===== config.mk =====
export PLATFORM = asap7
export DESIGN_NAME = btn_event
export DESIGN_NICKNAME = d
export VERILOG_FILES = /design/src/rtl/btn_event.sv
export SDC_FILE = /design/constraint.sdc
export NUM_CORES = 1
export LEC_CHECK = 0
export BUFFER_PORTS_ARGS = -buffer_cell BUFx2_ASAP7_75t_R
export CORE_MARGIN = 1.2
export CORE_UTILIZATION = 32
export CORNER = TC
export DETAILED_ROUTE_END_ITERATION = 6
export PLACE_DENSITY = 0.6
export SYNTH_ARGS = -nofsm -noshare
export SYNTH_HDL_FRONTEND = slang
export SYNTH_SLANG_ARGS = --single-unit

===== constraint.sdc =====
# times in ps, capacitances in fF
create_clock -name clk -period 290 [get_ports clk]
set_clock_uncertainty 15 [all_clocks]
set_input_delay 58 -clock clk [delete_from_list [all_inputs] [get_ports clk]]
set_output_delay 58 -clock clk [all_outputs]
set_load 0.5 [all_outputs]

===== src/rtl/btn_event.sv =====
`default_nettype none
// ============================================================================
// Module   : btn_event
// Brief    : Debounced button level -> press/release/long-press/repeat pulses
// Revision : 1.0
// ============================================================================
module btn_event #(
  parameter int HOLD_TICKS   = 500,
  parameter int REPEAT_TICKS = 100,
  parameter int CNT_W        = 10
) (
  input  logic clk,
  input  logic rst_n,
  input  logic i_in,
  input  logic i_tick,
  output logic o_press,
  output logic o_release,
  output logic o_long_press,
  output logic o_rpt,
  output logic o_held
);

  typedef enum logic [1:0] {
    S_IDLE   = 2'd0,
    S_HOLD   = 2'd1,
    S_REPEAT = 2'd2
  } state_t;

  localparam logic [CNT_W-1:0] c_hold_last = CNT_W'(HOLD_TICKS - 1);
  // Clamped so a disabled repeat still yields a well-formed constant
  localparam logic [CNT_W-1:0] c_rpt_last  = CNT_W'((REPEAT_TICKS == 0) ? 0 : REPEAT_TICKS - 1);
  localparam bit               c_rpt_en    = (REPEAT_TICKS != 0);

  state_t           r_state;
  logic [CNT_W-1:0] r_cnt;

  always_ff @(posedge clk or negedge rst_n) begin
    if (!rst_n) begin
      r_state      <= S_IDLE;
      r_cnt        <= '0;
      o_press      <= 1'b0;
      o_release    <= 1'b0;
      o_long_press <= 1'b0;
      o_rpt        <= 1'b0;
      o_held       <= 1'b0;
    end else begin
      o_press      <= 1'b0;
      o_release    <= 1'b0;
      o_long_press <= 1'b0;
      o_rpt        <= 1'b0;
      case (r_state)
        S_IDLE: begin
          if (i_in) begin
            r_state <= S_HOLD;
            r_cnt   <= '0;
            o_press <= 1'b1;
            o_held  <= 1'b1;
          end else begin
            o_held  <= 1'b0;
          end
        end
        S_HOLD: begin
          if (!i_in) begin
            r_state   <= S_IDLE;
            r_cnt     <= '0;
            o_release <= 1'b1;
            o_held    <= 1'b0;
          end else begin
            o_held <= 1'b1;
            if (i_tick) begin
              if (r_cnt == c_hold_last) begin
                r_state      <= S_REPEAT;
                r_cnt        <= '0;
                o_long_press <= 1'b1;
              end else begin
                r_cnt <= r_cnt + 1'b1;
              end
            end
          end
        end
        S_REPEAT: begin
          if (!i_in) begin
            r_state   <= S_IDLE;
            r_cnt     <= '0;
            o_release <= 1'b1;
            o_held    <= 1'b0;
          end else begin
            o_held <= 1'b1;
            if (i_tick && c_rpt_en) begin
              if (r_cnt == c_rpt_last) begin
                r_cnt <= '0;
                o_rpt <= 1'b1;
              end else begin
                r_cnt <= r_cnt + 1'b1;
              end
            end
          end
        end
        default: begin
          r_state <= S_IDLE;
          r_cnt   <= '0;
          o_held  <= 1'b0;
        end
      endcase
    end
  end

endmodule
`default_nettype wire


===== asap7_excerpts/config.mk =====
# Excerpt of asap7/config.mk
# The design's config.mk overrides what is set with ?=.
export DONT_USE_CELLS          = *x1p*_ASAP7* *xp*_ASAP7*
export DONT_USE_CELLS          += SDF* ICG*
export MIN_ROUTING_LAYER       ?= M2
export MIN_CLK_ROUTING_LAYER   ?= M4
export MAX_ROUTING_LAYER       ?= M7

===== asap7_excerpts/tech.lef =====
# Excerpt of asap7/lef/asap7_tech_1x_201209.lef
LAYER M1
  TYPE ROUTING ;
  DIRECTION VERTICAL ;
  PITCH 0.036 ;
  WIDTH 0.018 ;
END M1
LAYER M2
  TYPE ROUTING ;
  DIRECTION HORIZONTAL ;
  WIDTH 0.018 ;
  PITCH 0.045 0.036 ;
END M2
LAYER M3
  TYPE ROUTING ;
  DIRECTION VERTICAL ;
  PITCH 0.036 ;
  WIDTH 0.018 ;
END M3
LAYER M4
  TYPE ROUTING ;
  DIRECTION HORIZONTAL ;
  PITCH 0.048 ;
  WIDTH 0.024 ;
END M4
LAYER M5
  TYPE ROUTING ;
  DIRECTION VERTICAL ;
  PITCH 0.048 ;
  WIDTH 0.024 ;
END M5
LAYER M6
  TYPE ROUTING ;
  DIRECTION HORIZONTAL ;
  PITCH 0.064 ;
  WIDTH 0.032 ;
END M6
LAYER M7
  TYPE ROUTING ;
  DIRECTION VERTICAL ;
  PITCH 0.064 ;
  WIDTH 0.032 ;
  TYPE ROUTING ;
  DIRECTION VERTICAL ;
END M7
# Excerpt of asap7/lef/asap7sc7p5t_28_R_1x_220121a.lef
SITE asap7sc7p5t
  CLASS CORE ;
  SIZE 0.054 BY 0.270 ;
END asap7sc7p5t

===== asap7_excerpts/setRC.tcl =====
# Excerpt of asap7/setRC.tcl
# kohm/um and fF/um, for estimates until the routed wires are extracted.
set_layer_rc -layer M2 -resistance 4.62311E-02 -capacitance 1.84542E-01
set_layer_rc -layer M3 -resistance 3.63251E-02 -capacitance 1.53955E-01
set_layer_rc -layer M4 -resistance 2.03083E-02 -capacitance 1.89434E-01
set_layer_rc -layer M5 -resistance 1.93005E-02 -capacitance 1.71593E-01
set_layer_rc -layer M6 -resistance 1.18619E-02 -capacitance 1.76146E-01
set_layer_rc -layer M7 -resistance 1.25311E-02 -capacitance 1.47030E-01
set_wire_rc -signal -resistance 3.23151E-02 -capacitance 1.73323E-01
set_wire_rc -clock -resistance 5.13971E-02 -capacitance 1.44549E-01

===== asap7_excerpts/cells.lib =====
/* Excerpt of the cell library that the flow read, with its values unchanged. Cells: for some kinds
   of gate, the type with the most instances after synthesis (run 1). It also covers part of the
   worst setup path after layout (run 1). Some of that path's arcs have their delay table, in full.
   The other tables are samples, cut to their first index points. All files have the units and
   conditions of the first. Everything else is left out. */
/* asap7/lib/NLDM/asap7sc7p5t_AO_RVT_TT_nldm_211120.lib.gz */
library (asap7sc7p5t_AO_RVT_TT_nldm_211120) {
  delay_model : table_lookup;
  capacitive_load_unit (1,ff);
  leakage_power_unit : "1pW";
  time_unit : "1ps";
  voltage_unit : "1V";
  nom_temperature : 25;
  nom_voltage : 0.7;
  operating_conditions (PVT_0P7V_25C) {
    process : 1;
    temperature : 25;
    voltage : 0.7;
  }
  cell (AO21x1_ASAP7_75t_R) {
    area : 0.08748;
    leakage_power () {
      value : 121.333;
    }
    pin (Y) {
      direction : output;
      function : "(A1 * A2) + (B)";
    }
    pin (A1) {
      direction : input;
      capacitance : 0.556025;
    }
    pin (A2) {
      direction : input;
      capacitance : 0.57002;
    }
    pin (B) {
      direction : input;
      capacitance : 0.570737;
    }
  }
}
/* asap7/lib/NLDM/asap7sc7p5t_INVBUF_RVT_TT_nldm_220122.lib.gz */
library (asap7sc7p5t_INVBUF_RVT_TT_nldm_211120) {
  lu_table_template (delay_template_7x7_x1) {
    variable_1 : input_net_transition;
    variable_2 : total_output_net_capacitance;
  }
  cell (INVx1_ASAP7_75t_R) {
    area : 0.04374;
    leakage_power () {
      value : 51.1588;
    }
    pin (Y) {
      direction : output;
      function : "!A";
      timing () {
        related_pin : "A";
        timing_sense : negative_unate;
        timing_type : combinational;
        cell_rise (delay_template_7x7_x1) {
          index_1 ("5, 10, 20, 40, 80, 160, 320");
          index_2 ("0.72, 1.44, 2.88, 5.76, 11.52, 23.04, 46.08");
          values ( \
            "6.90715, 9.84125, 15.5755, 26.9756, 49.6911, 95.0852, 185.841", \
            "8.69936, 11.6159, 17.3129, 28.738, 51.4415, 96.774, 187.526", \
            "11.5932, 15.2686, 21.1646, 32.4575, 55.0418, 100.506, 191.151", \
            "15.6899, 20.6986, 28.2361, 39.9619, 62.513, 107.798, 198.791", \
            "21.0838, 28.1233, 38.7407, 54.3196, 77.9532, 123.03, 213.516", \
            "28.5652, 38.3047, 53.061, 74.7708, 106.1, 154.007, 243.749", \
            "38.8422, 52.0426, 72.259, 102.852, 146.785, 210.057, 305.864" \
          );
        }
      }
    }
    pin (A) {
      direction : input;
      capacitance : 0.619928;
    }
  }
}
/* asap7/lib/NLDM/asap7sc7p5t_SEQ_RVT_TT_nldm_220123.lib */
library (asap7sc7p5t_SEQ_RVT_TT_nldm_220123) {
  lu_table_template (delay_template_7x7) {
    variable_1 : input_net_transition;
    variable_2 : total_output_net_capacitance;
  }
  power_lut_template (passive_power_template_7x1) {
    variable_1 : input_transition_time;
  }
  cell (DFFASRHQNx1_ASAP7_75t_R) {
    area : 0.37908;
    leakage_power () {
      value : 288.555;
    }
    pin (QN) {
      direction : output;
      function : "IQN";
      timing () {
        related_pin : "CLK";
        timing_sense : non_unate;
        timing_type : rising_edge;
        cell_fall (delay_template_7x7) {
          index_1 ("5, 10, 20, 40, 80, 160, 320");
          index_2 ("0.72, 1.44, 2.88, 5.76, 11.52, 23.04, 46.08");
          values ( \
            "52.3163, 58.133, 67.2161, 80.6453, 102.26, 141.037, 216.121", \
            "54.0278, 59.8579, 68.9454, 82.3745, 103.994, 142.767, 217.848", \
            "57.3852, 63.2169, 72.3062, 85.7377, 107.359, 146.133, 221.215", \
            "63.0432, 68.8819, 77.9739, 91.4094, 113.046, 151.79, 226.828", \
            "71.2421, 77.1001, 86.1947, 99.6339, 121.274, 160.028, 235.072", \
            "82.509, 88.3227, 97.4044, 110.844, 132.466, 171.227, 246.26", \
            "97.6352, 103.419, 112.47, 125.896, 147.549, 186.348, 261.403" \
          );
        }
      }
    }
    pin (CLK) {
      direction : input;
      capacitance : 0.462899;
      internal_power () {
        when : "(!D * !RESETN * !SETN * !QN)";
        rise_power (passive_power_template_7x1) {
          index_1 ("5, 10");
          values ( \
            "0.267014, 0.264108" \
          );
        }
      }
    }
    pin (D) {
      direction : input;
      capacitance : 0.561679;
    }
    pin (RESETN) {
      direction : input;
      capacitance : 0.73979;
    }
    pin (SETN) {
      direction : input;
      capacitance : 1.07945;
    }
    ff (IQN,IQNN) {
      clear : "!SETN";
      clocked_on : "CLK";
      next_state : "!D";
      preset : "!RESETN";
    }
  }
}
/* asap7/lib/NLDM/asap7sc7p5t_SIMPLE_RVT_TT_nldm_211120.lib.gz */
library (asap7sc7p5t_SIMPLE_RVT_TT_nldm_211120) {
  lu_table_template (delay_template_7x7_x1) {
    variable_1 : input_net_transition;
    variable_2 : total_output_net_capacitance;
  }
  cell (AND3x1_ASAP7_75t_R) {
    area : 0.08748;
    leakage_power () {
      value : 100.76;
    }
    pin (Y) {
      direction : output;
      function : "(A * B * C)";
    }
    pin (A) {
      direction : input;
      capacitance : 0.589755;
    }
    pin (B) {
      direction : input;
      capacitance : 0.553015;
    }
    pin (C) {
      direction : input;
      capacitance : 0.55229;
    }
  }
  cell (AND5x1_ASAP7_75t_R) {
    area : 0.11664;
    pin (Y) {
      direction : output;
      function : "(A * B * C * D * E)";
      timing () {
        related_pin : "E";
        timing_sense : positive_unate;
        timing_type : combinational;
        cell_rise (delay_template_7x7_x1) {
          index_1 ("5, 10, 20, 40, 80, 160, 320");
          index_2 ("5.76, 11.52, 23.04, 46.08, 92.16, 184.32, 368.64");
          values ( \
            "60.6385, 84.1885, 129.857, 220.712, 402.285, 765.358, 1491.16", \
            "61.6169, 85.1596, 130.832, 221.673, 403.258, 766.331, 1492.13", \
            "63.2084, 86.7433, 132.407, 223.264, 404.848, 767.922, 1493.72", \
            "65.7611, 89.3145, 134.986, 225.854, 407.423, 770.498, 1496.3", \
            "69.8445, 93.4479, 139.169, 230.035, 411.609, 774.541, 1500.48", \
            "75.2529, 99.0913, 145.077, 236.026, 417.502, 780.467, 1506.36", \
            "82.703, 106.835, 152.879, 243.945, 425.784, 788.803, 1514.52" \
          );
        }
      }
    }
    pin (A) {
      direction : input;
      capacitance : 0.515454;
    }
    pin (B) {
      direction : input;
      capacitance : 0.467662;
    }
    pin (C) {
      direction : input;
      capacitance : 0.466734;
    }
    pin (D) {
      direction : input;
      capacitance : 0.468173;
    }
    pin (E) {
      direction : input;
      capacitance : 0.505024;
    }
  }
}

---- Use of the excerpt's cells after synthesis (run 1) ----
cells by type
  library cell                   number  area of all instances (um2)
  INVx1                          19      0.831
  DFFASRHQNx1                    17      6.444
  AND3x1                         7       0.612
  AO21x1                         6       0.525
  AND5x1                         4       0.467
  types not in the excerpt (24)  53      5.978
  all cells                      106     14.857

---- Cell delays on the worst setup path of the routed design (run 1) ----
Extracted parasitics: loads include the wires, and delays are computed at the effective capacitance, not at the whole load.
start of the path
  path type ............................... register -> register
  launch clock arrival .................... 43.8 ps
arcs
  library cell  arc        transitions   wire delay to the input (ps)  input slew (ps)  load (fF)  arc delay (ps)
  DFFASRHQNx1   CLK -> QN  rise -> fall  0.0                           29.5             4.14       80.5
  OR5x1         D -> Y     fall -> fall  0.6                           48.4             2.94       64.6
  INVx1         A -> Y     fall -> rise  0.2                           32.7             1.51       19.0
  AND3x1        C -> Y     rise -> rise  0.1                           21.8             1.34       29.5
  AND5x1        E -> Y     rise -> rise  0.1                           18.1             0.64       42.0
  AO21x2        B -> Y     rise -> rise  0.1                           16.4             0.64       17.7
at the end point
  data arrival time ....................... 298.2 ps
  data required time ...................... 303.6 ps
  path slack .............................. 5.4 ps

==> results of run 1 <==
-- cells in the final DEF, fill, tap and decap left out, drive strengths merged, types with 2 or more instances in the layout --
master / n
OA21: 3
AOI21: 5
NOR2: 2
AND3: 7
OR3: 4
INV: 19
NAND2: 2
BUF: 27
OR4: 2
AND5: 4
TIEHI: 17
AND2: 3
OAI22: 5
DFFASRHQN: 17
AO21: 8
AND4: 3
NOR3: 3
OR2: 6
-- per-layer routing --
metal / up-vias / track usage [%] / part of all wire [%]
M1: 422 / - / -
M2: 619 / 8.98 / 43
M3: 32 / 8.34 / 50
M4: 5 / 0.992 / 4.5
M5: 0 / 1.03 / 1.1
M6: 0 / 0 / 0
M7: - / 0 / 0
-- kinds of logic after synthesis --
family          after synthesis
simple gates                 38
compound gates               25
buf+inv                      24
flops                        17
xor+xnor                      1
other cells                   1
-- path summary, 6_finish.rpt --
| path | to | slack (ps) | startpoint |
|---|---|---|---|
| max | r_cnt[9] | 5 | r_cnt[4] |
| min | o_release | 17 | rst_n |
| max reg2reg | r_cnt[9] | 5 | r_cnt[4] |
| min reg2reg | r_cnt[6] | 59 | r_cnt[6] |
| max in group asynchronous | r_cnt[6] | 221 | rst_n |
| min in group clk | o_rpt | 21 | i_tick |
-- power by group --
group          leakage [nW]  internal, mW  switching, mW
sequential             2.54        0.0440        0.00172
clock                 0.273        0.0141         0.0214
combinational          10.3        0.0101         0.0145
-- through the flow --
stage	power, mW	cells	area (um^2)	hold WS, ps	util (%)
after floorplan	0.0643	122	15.6	21.8	-
after global routing	0.111	192	18.7	15.7	42.8
after CTS	0.106	190	18.6	0.882	42.4
after global placement	0.0707	186	18.3	55.2	41.8
final	0.106	192	18.7	16.9	42.8
after detailed placement	0.0710	186	18.3	55.5	41.8
-- area by class of cell --
type | count | area [um^2]
tie cells | 17 | 0.744
inverters | 19 | 0.831
clock buffers | 4 | 0.292
flip-flops and latches | 17 | 6.44
fillers | 219 | 25.0
multi-input cells | 64 | 7.07
repair buffers | 23 | 1.94
well taps | 48 | 1.40
-- repair_timing --
item | CTS | global route
endpoints found under the hold margin | 0 | 1
hold buffers | 0 | 1
setup buffers | 0 | 1
setup endpoints to repair | 0 | 1
-- Yosys cell counts, types with 3 or more instances --
cell | instances | share of area [%]
INVx1 | 19 | 5.6
DFFASRHQNx1 | 17 | 43
AND3x1 | 7 | 4.1
AO21x1 | 6 | 3.5
OR2x2 | 6 | 3.5
AOI21x1 | 5 | 3.9
OAI22x1 | 5 | 4.9
AND5x1 | 4 | 3.1
OR3x1 | 4 | 2.4
AND2x2 | 3 | 1.8
AND4x1 | 3 | 2.1
NOR3x1 | 3 | 3.2
OA21x2 | 3 | 2.1
-- state kept, by name, indices dropped and copies added (netlist names) --
| register | count |
|---|---|
| o_held | 1 |
| o_long_press | 1 |
| o_press | 1 |
| o_release | 1 |
| o_rpt | 1 |
| r_cnt | 10 |
| r_state | 2 |
==> impl_metrics.py, run 1 <==
metrics = {
    "run_status": {
        "status": "completed",
    },
    "critical_path": {
        "required_ps": 304,
        "worst-path-buf-inv": 1,
        "worst-setup-path-type": "flip-flop to flip-flop",
        "critical_path.top_delay_family": "simple AND/OR/NAND/NOR gates",
        "ff2ff_path_depth": 5,
        "cp.depth": 5,
        "slowest_stage": "DFFASRHQNx1",
        "endpoint_kind": "flip-flop",
        "cp_max_fo": 4,
        "worstPathArrival_ps": 298,
        "critPathMaxStageDelay_ps": 81,
        "start_kind": "flip-flop",
        "crit_chain": "OR5x1 -> INVx1 -> AND3x1 -> AND5x1 -> AO21x2",
    },
    "finish": {
        "drive_gt1_share_pct": 30.6,
        "layout.nets": 149,
        "n_antenna_cell": 0,
        "area_delta_synth_final_pct": 26.0,
    },
    "sta": {
        "slew_violations": 0,
        "period_minus_slack_ps": 285,
        "setup_ws_ps": 5.37,
        "slew_headroom_pct": 76.3,
        "fmax_mhz": 3510,
        "setup_tns_ps": 0,
        "rsz0062_at_grt": "false",
        "setup_viol": 0,
        "hold_viol_final": 0,
        "period_share_pct": 98.1,
        "worstMarginPinSlew_ps": 75.8,
    },
    "place": {
        "dp_hpwl_um": 206,
        "place_congestion": 0.480,
        "place_ws_ps": 11.3,
        "portBuffers": 8,
    },
    "drt": {
        "firstDrtPassIters": 3,
        "via_per_inst": 5.61,
        "first_iter_violations": 10,
        "wirelength_um": 266,
        "m2_length_um": 115,
        "wl_m3_um": 134,
        "wire_per_inst_um": 1.39,
        "ant_nets": 0,
        "drc": 0,
        "num_vias": 1078,
        "wl_m4_um": 12,
    },
    "floorplan": {
        "std_cell_rows": 24,
        "initial_utilization_pct": 34.0,
        "core_um2": 43.7,
        "die_y_um": 9.21,
        "die_x_um": 9.21,
        "dieArea_um2": 84.9,
        "ios": 9,
    },
    "clock_tree": {
        "clock_latency_ps": 44,
        "cts_buffers": 3,
        "cts.sinks": 17,
        "cts_tree": "built",
        "clockBufferDepth": 2,
        "cts_root_buf": "BUFx2",
        "h-tree-depth": 1,
        "cts_resized": 0,
        "clkTransAtPathRegs_ps": 29,
    },
    "grt": {
        "grt_pass1_vias": 1045,
        "grt_overflow": 0,
        "grt_max_degree": 18,
        "track_usage_pct": 4.02,
        "grt_pass1_wl_um": 454,
    },
    "pwr": {
        "p_per_area_mw_per_mm2": 5650,
        "leakagePower_nw": 13.1,
        "peakVddDrop_uv": 1340,
    },
    "yosys": {
        "synthCells": 106,
        "synth.avg_cell_area_um2": 0.140,
        "synth-compound-area-share_pct": 20.2,
        "synth-xor-area-share_pct": 1.18,
        "synthAdderAreaFrac_pct": 0,
        "yosys.area_share.simple_pct": 26.2,
        "synth_comb_area_leader": "simple AND/OR/NAND/NOR gates",
        "ys_seq_area_share_pct": 43.4,
        "synth_seq_cells": 17,
        "synthDistinctLibCells": 29,
        "ys_async_sr_fraction_pct": 100,
        "syn_area_um2": 14.9,
        "ys.flop_type": "DFFASRHQNx1",
        "yosys_warnings": 1,
    },
    "min_path": {
        "hold_class": "primary input to asynchronous set/reset pin",
    },
    "run": {
        "maxCapViolCount": 0,
    },
}
Note: power is estimated with default switching activity, not from simulation.
==> inputs of run 2 (changes only) <==
Settings changed: PLACE_DENSITY 0.6 to 0.52.
==> run 2 against run 1 <==
Compared with the run above: sequential power is essentially flat; non-clock buffer count stayed put; clock-buffer cell count is the same; global-route usage grew 0.11 points; via count down 3.5%; setup slack better by 6.0 ps; hold slack worse by 2.0 ps; register-to-register slack improved by 6 ps.
==> impl_metrics.py, run 2 (same netlist as run 1, synthesis figures left out) <==
metrics = {
    "finish": {
        "top_register": "r_cnt",
        "reg_top3": "r_cnt: 10 flops, r_state: 2 flops",
        "stdcell_count": 192,
        "layout_common_cells": "19 x INVx1, 17 x DFFASRHQNx1, 17 x TIEHIx1, 14 x BUFx3, 12 x BUFx2",
        "layout.nets": 149,
        "drive_gt1_share_pct": 30.6,
        "n_antenna_cell": 0,
        "layout_commonest_cell": "INVx1",
        "area_delta_synth_final_pct": 26.5,
        "largest_reg_flops": 10,
    },
    "run": {
        "maxCapViolCount": 0,
    },
    "grt": {
        "grt_pass1_wl_um": 452,
        "grt_pass1_vias": 978,
        "grt_use_m2_pct": 9.31,
        "grt_overflow": 0,
        "use_m3_pct": 8.02,
        "track_usage_pct": 4.13,
        "busiest_layer": "M2",
        "grt_max_degree": 18,
        "use_m4_pct": 1.37,
    },
    "pwr": {
        "p_per_area_mw_per_mm2": 6220,
        "combPwrFrac_pct": 20.2,
        "leakagePower_nw": 13.4,
        "p_int_mw": 0.0782,
        "p_seq_share_pct": 39.0,
        "net-switching-power_mw": 0.0386,
        "swShare_pct": 33.1,
        "total_power_mw": 0.117,
        "clkPwrFrac_pct": 40.9,
        "peakVddDrop_uv": 1260,
    },
    "drt": {
        "first_iter_violations": 24,
        "via_per_inst": 5.42,
        "drc": 0,
        "wire_per_inst_um": 1.41,
        "num_vias": 1040,
        "firstDrtPassIters": 4,
        "ant_nets": 0,
        "wirelength_um": 271,
    },
    "clock_tree": {
        "clkTransAtPathRegs_ps": 33,
        "cts.sinks": 17,
        "cts_root_buf": "BUFx2",
        "clock_latency_ps": 46,
        "clockBufferDepth": 2,
        "cts_buffers": 3,
        "cts_resized": 0,
        "h-tree-depth": 1,
        "cts_tree": "built",
    },
    "critical_path": {
        "endpoint_kind": "flip-flop",
        "worst-setup-path-type": "flip-flop to flip-flop",
        "start_kind": "flip-flop",
        "critPathMaxStageDelay_ps": 76,
        "worst-path-buf-inv": 1,
        "critPathLaunch": "r_cnt[5]",
        "required_ps": 313,
        "cp_max_fo": 12,
        "r2r_start": "r_cnt[5]",
        "worstPathArrival_ps": 302,
        "critical_path.top_delay_family": "compound AO/OA/AOI/OAI gates",
        "slowest_stage": "DFFASRHQNx1",
        "crit_chain": "OR4x1 -> OA21x2 -> OA31x2 -> BUFx3 -> AOI21x1 -> OAI22x1",
    },
    "sta": {
        "setup_viol": 0,
        "worstMarginPinSlew_ps": 76.4,
        "rsz0062_at_grt": "false",
        "slew_headroom_pct": 76.1,
        "period_minus_slack_ps": 279,
        "setup_tns_ps": 0,
        "period_share_pct": 96.1,
        "hold_viol_final": 0,
        "fmax_mhz": 3590,
        "slew_violations": 0,
    },
    "place": {
        "place_congestion": 0.513,
        "portBuffers": 8,
        "dp.cells": 185,
        "dp_hpwl_um": 204,
    },
    "floorplan": {
        "ios": 9,
        "dieArea_um2": 84.9,
        "initial_utilization_pct": 34.0,
        "die_y_um": 9.21,
        "core_um2": 43.7,
        "std_cell_rows": 24,
        "die_x_um": 9.21,
    },
    "min_path": {
        "hold_class": "primary input to asynchronous set/reset pin",
    },
    "run_status": {
        "status": "completed",
    },
}
## run 2: per-layer routing
| layer | wire (um) | vias up |
|---|---|---|
| M7 | 0 | - |
| M6 | 0 | 0 |
| M5 | 3 | 0 |
| M4 | 17 | 5 |
| M3 | 135 | 36 |
| M2 | 114 | 577 |
| M1 | - | 422 |
## run 2: path summary, 6_finish.rpt
path,end,slack [ps],depth (start not counted)
max,r_cnt[2],11,6
min,o_long_press,15,2
max reg2reg,r_cnt[2],11,6
min reg2reg,r_cnt[6],58,2
max in group asynchronous,r_cnt[2],221,2
min in group clk,o_rpt,19,2
## run 2: stage by stage
stage	utilization, %	worst slack [ps]	area, um^2	hold WS, ps
floorplan	-	10.4	15.6	21.8
global placement	41.4	10.7	18.1	55.5
detailed placement	41.4	9.01	18.1	55.9
CTS	42.6	7.68	18.6	14.9
global route	43.0	2.62	18.8	14.8
finish	43.0	11.3	18.8	14.9
## run 2: repair_timing
item / CTS / global route
hold endpoints to repair: 10 / 0
setup buffers: 0 / 2
endpoints found under the setup margin: 0 / 4
hold buffers: 1 / 0
## run 2: power by group through the flow
stage,clock (mW),sequential [mW],combinational [mW]
global route,0.0511,0.0456,0.0252
finish,0.0477,0.0455,0.0236
CTS,0.0487,0.0455,0.0237
floorplan,0,0.0476,0.0167
global placement,0,0.0470,0.0232
detailed placement,0,0.0469,0.0234
## run 2: worst reg2reg max path, stage by stage, from the launching register on
cell and delay, ps:
DFFASRHQNx1 76, OR4x1 49, OA21x2 28, OA31x2 42
BUFx3 34, AOI21x1 14, OAI22x1 13
## run 2: final cells by class
class,count,area [um^2]
timing repair buffer,23,1.88
inverter,19,0.831
fill,242,24.9
multi-input combinational,64,7.07
sequential,17,6.44
tie,17,0.744
clock buffer,4,0.423
tap,48,1.40
==> inputs of run 3 (changes only) <==
Settings changed: ABC_AREA set to 1.
==> run 3 against run 2 <==
Compared with the run above: flip-flop and latch count did not move; first-iteration DRC count down 63%; setup slack got worse by 1.5 ps; core utilization fell by 0.40 points; clock power down 24%; critical path depth is the same; via count shrank 1.6%; critical path type unchanged; largest cell class unchanged; largest power group is now combinational logic; highest routed layer unchanged.
==> impl_metrics.py, run 3 <==
metrics = {
    "place": {
        "place_congestion": 0.490,
        "placed_area_um2": 18.8,
        "dp_hpwl_um": 195,
        "place_ws_ps": -4.89,
        "portBuffers": 8,
    },
    "floorplan": {
        "std_cell_rows": 25,
        "ios": 9,
        "dieArea_um2": 88.5,
        "die_x_um": 9.41,
        "core_um2": 46.7,
        "die_y_um": 9.41,
        "initial_utilization_pct": 33.7,
    },
    "clock_tree": {
        "clock_latency_ps": 45,
        "cts_root_buf": "BUFx2",
        "cts_tree": "built",
        "h-tree-depth": 1,
        "cts_buffers": 3,
        "cts.sinks": 17,
        "clkTransAtPathRegs_ps": 30,
        "cts_resized": 0,
        "clockBufferDepth": 2,
    },
    "pwr": {
        "p_per_area_mw_per_mm2": 13200,
        "total_power_mw": 0.263,
        "peakVddDrop_uv": 3060,
        "leakagePower_nw": 13.0,
    },
    "finish": {
        "reg_top3": "r_cnt: 10 flops, r_state: 2 flops",
        "fin_area_um2": 19.9,
        "drive_gt1_share_pct": 25.2,
        "layout_commonest_cell": "NOR2x1",
        "utilization_pct": 42.6,
        "layout.nets": 160,
        "largest_reg_flops": 10,
        "n_antenna_cell": 0,
        "area_delta_synth_final_pct": 26.5,
        "layout_common_cells": "22 x NOR2x1, 17 x INVx1, 17 x DFFASRHQNx1, 17 x TIEHIx1, 16 x NAND2x1",
        "num-fill-cells": 233,
        "top_register": "r_cnt",
    },
    "critical_path": {
        "start_kind": "flip-flop",
        "ff2ff_path_depth": 6,
        "rr_endpoint": "r_cnt[6]",
        "worstPathArrival_ps": 292,
        "endpoint_kind": "flip-flop",
        "required_ps": 302,
        "r2r_slack_ps": 10,
        "cp_max_fo": 9,
        "worst-setup-path-type": "flip-flop to flip-flop",
        "r2r_start": "r_state[1]",
    },
    "sta": {
        "fmax_mhz": 3570,
        "hold_viol_final": 0,
        "setup_ws_ps": 9.85,
        "period_share_pct": 96.6,
        "period_minus_slack_ps": 280,
        "slew_violations": 0,
        "hold-worst-slack_ps": 15.1,
        "setup_viol": 0,
        "worstMarginPinSlew_ps": 77.3,
        "slew_headroom_pct": 75.9,
        "rsz0062_at_grt": "false",
    },
    "yosys": {
        "synthDistinctLibCells": 21,
        "synth_top_area_share_pct": 41.0,
        "ys_async_sr_fraction_pct": 100,
        "synthCells": 115,
        "yosysMostFrequentCell": "NOR2x1",
        "synth.avg_cell_area_um2": 0.137,
        "syn_area_um2": 15.7,
        "synth_commonest_cells": "22 x NOR2x1, 17 x DFFASRHQNx1, 17 x INVx1, 16 x NAND2x1, 9 x OAI21x1",
        "synth_area_leaders": "DFFASRHQNx1 41%, NOR2x1 12%, NAND2x1 8.9%, OAI21x1 6.7%, XOR2x2 5.1%",
        "yosys_warnings": 1,
        "synth_seq_cells": 17,
        "ys.flop_type": "DFFASRHQNx1",
        "yosysTopAreaCell": "DFFASRHQNx1",
        "ys_seq_area_share_pct": 41.0,
    },
    "drt": {
        "first_iter_violations": 9,
        "wirelength_um": 243,
        "firstDrtPassIters": 2,
        "top_layer_used": "M5",
        "via_per_inst": 4.99,
        "wl_m4_um": 11,
        "m2_length_um": 111,
        "wire_per_inst_um": 1.19,
        "drc": 0,
        "wl_m3_um": 114,
        "num_vias": 1023,
        "ant_nets": 0,
    },
    "min_path": {
        "hold_class": "primary input to flip-flop",
        "min_to": "o_rpt",
        "worstHoldPathCells": 2,
        "hold_path_startpoint": "i_tick",
    },
    "grt": {
        "grt_max_degree": 18,
        "grt_pass1_vias": 940,
        "grt_pass1_wl_um": 426,
        "track_usage_pct": 3.77,
        "grt_overflow": 0,
    },
    "run_status": {
        "status": "completed",
    },
    "run": {
        "maxCapViolCount": 0,
    },
}
run 3: cell types whose count changed in the layout (fill, tap and decap cells not counted), moves of 4 or more:
cell	change
AND5x1	-4
XOR2x2	+5
NOR2x1	+20
NAND2x1	+15
OR2x2	-5
OAI21x1	+8
AND3x1	-7
OAI22x1	-5
run 3: worst max-delay path by stage:
stage	from	to	depth (start not counted)
after CTS	r_state[1]	r_cnt[7]	5
after global placement	i_in	r_cnt[5]	8
after floorplan	r_state[1]	r_cnt[7]	6
after global routing	r_state[1]	r_cnt[6]	6
final	r_state[1]	r_cnt[6]	6
after detailed placement	i_in	r_cnt[7]	8
run 3: logic make-up after synthesis:
logic type	Yosys count	synth area share [%]
buf+inv	20	6.59
flops	17	41.0
other cells	1	0.279
xor+xnor	6	6.22
compound gates	17	12.0
simple gates	54	33.9
run 3: layout make-up:
type	instances	area, um^2	area share [%]
Multi-Input combinational cell	77	8.18	41.2
Sequential cell	17	6.44	32.5
Timing Repair Buffer	22	1.91	9.62
Tap cell	50	1.46	7.34
Inverter	18	0.831	4.19
Tie cell	17	0.744	3.74
Clock buffer	4	0.292	1.47
run 3: routing by layer:
layer / GRT usage [%] / up-vias
M1: - / 413
M2: 9.36 / 572
M3: 6.83 / 31
M4: 1.11 / 7
M5: 1.06 / 0
M6: 0 / 0
M7: 0 / -
run 3: where the power goes:
| part | switching [mW] | internal, mW | total (mW) |
|---|---|---|---|
| sequential | 0.00724 | 0.0645 | 0.0717 |
| combinational | 0.0835 | 0.0711 | 0.155 |
| clock | 0.0223 | 0.0141 | 0.0364 |
| total | 0.113 | 0.150 | 0.263 |
run 3: critical path: stages (launching register included):
cell	delay, ps
DFFASRHQNx1	71
BUFx3	30
BUFx3	22
OR3x1	37
AOI21x1	28
NOR3x2	38
AOI21x1	20
run 3: repair_timing:
| item | CTS | global route |
|---|---|---|
| setup buffers | 2 | 5 |
| endpoints found under the hold margin | 0 | 2 |
| hold buffers | 0 | 1 |
| pin swaps | 0 | 1 |
| endpoints found under the setup margin | 1 | 4 |
run 3: stage by stage:
stage          TNS, ps  cells
2_1_floorplan        0    131
3_3_place_gp     -2.31    193
3_5_place_dp     -8.26    193
4_1_cts              0    199
5_1_grt              0    205
6_report             0    205
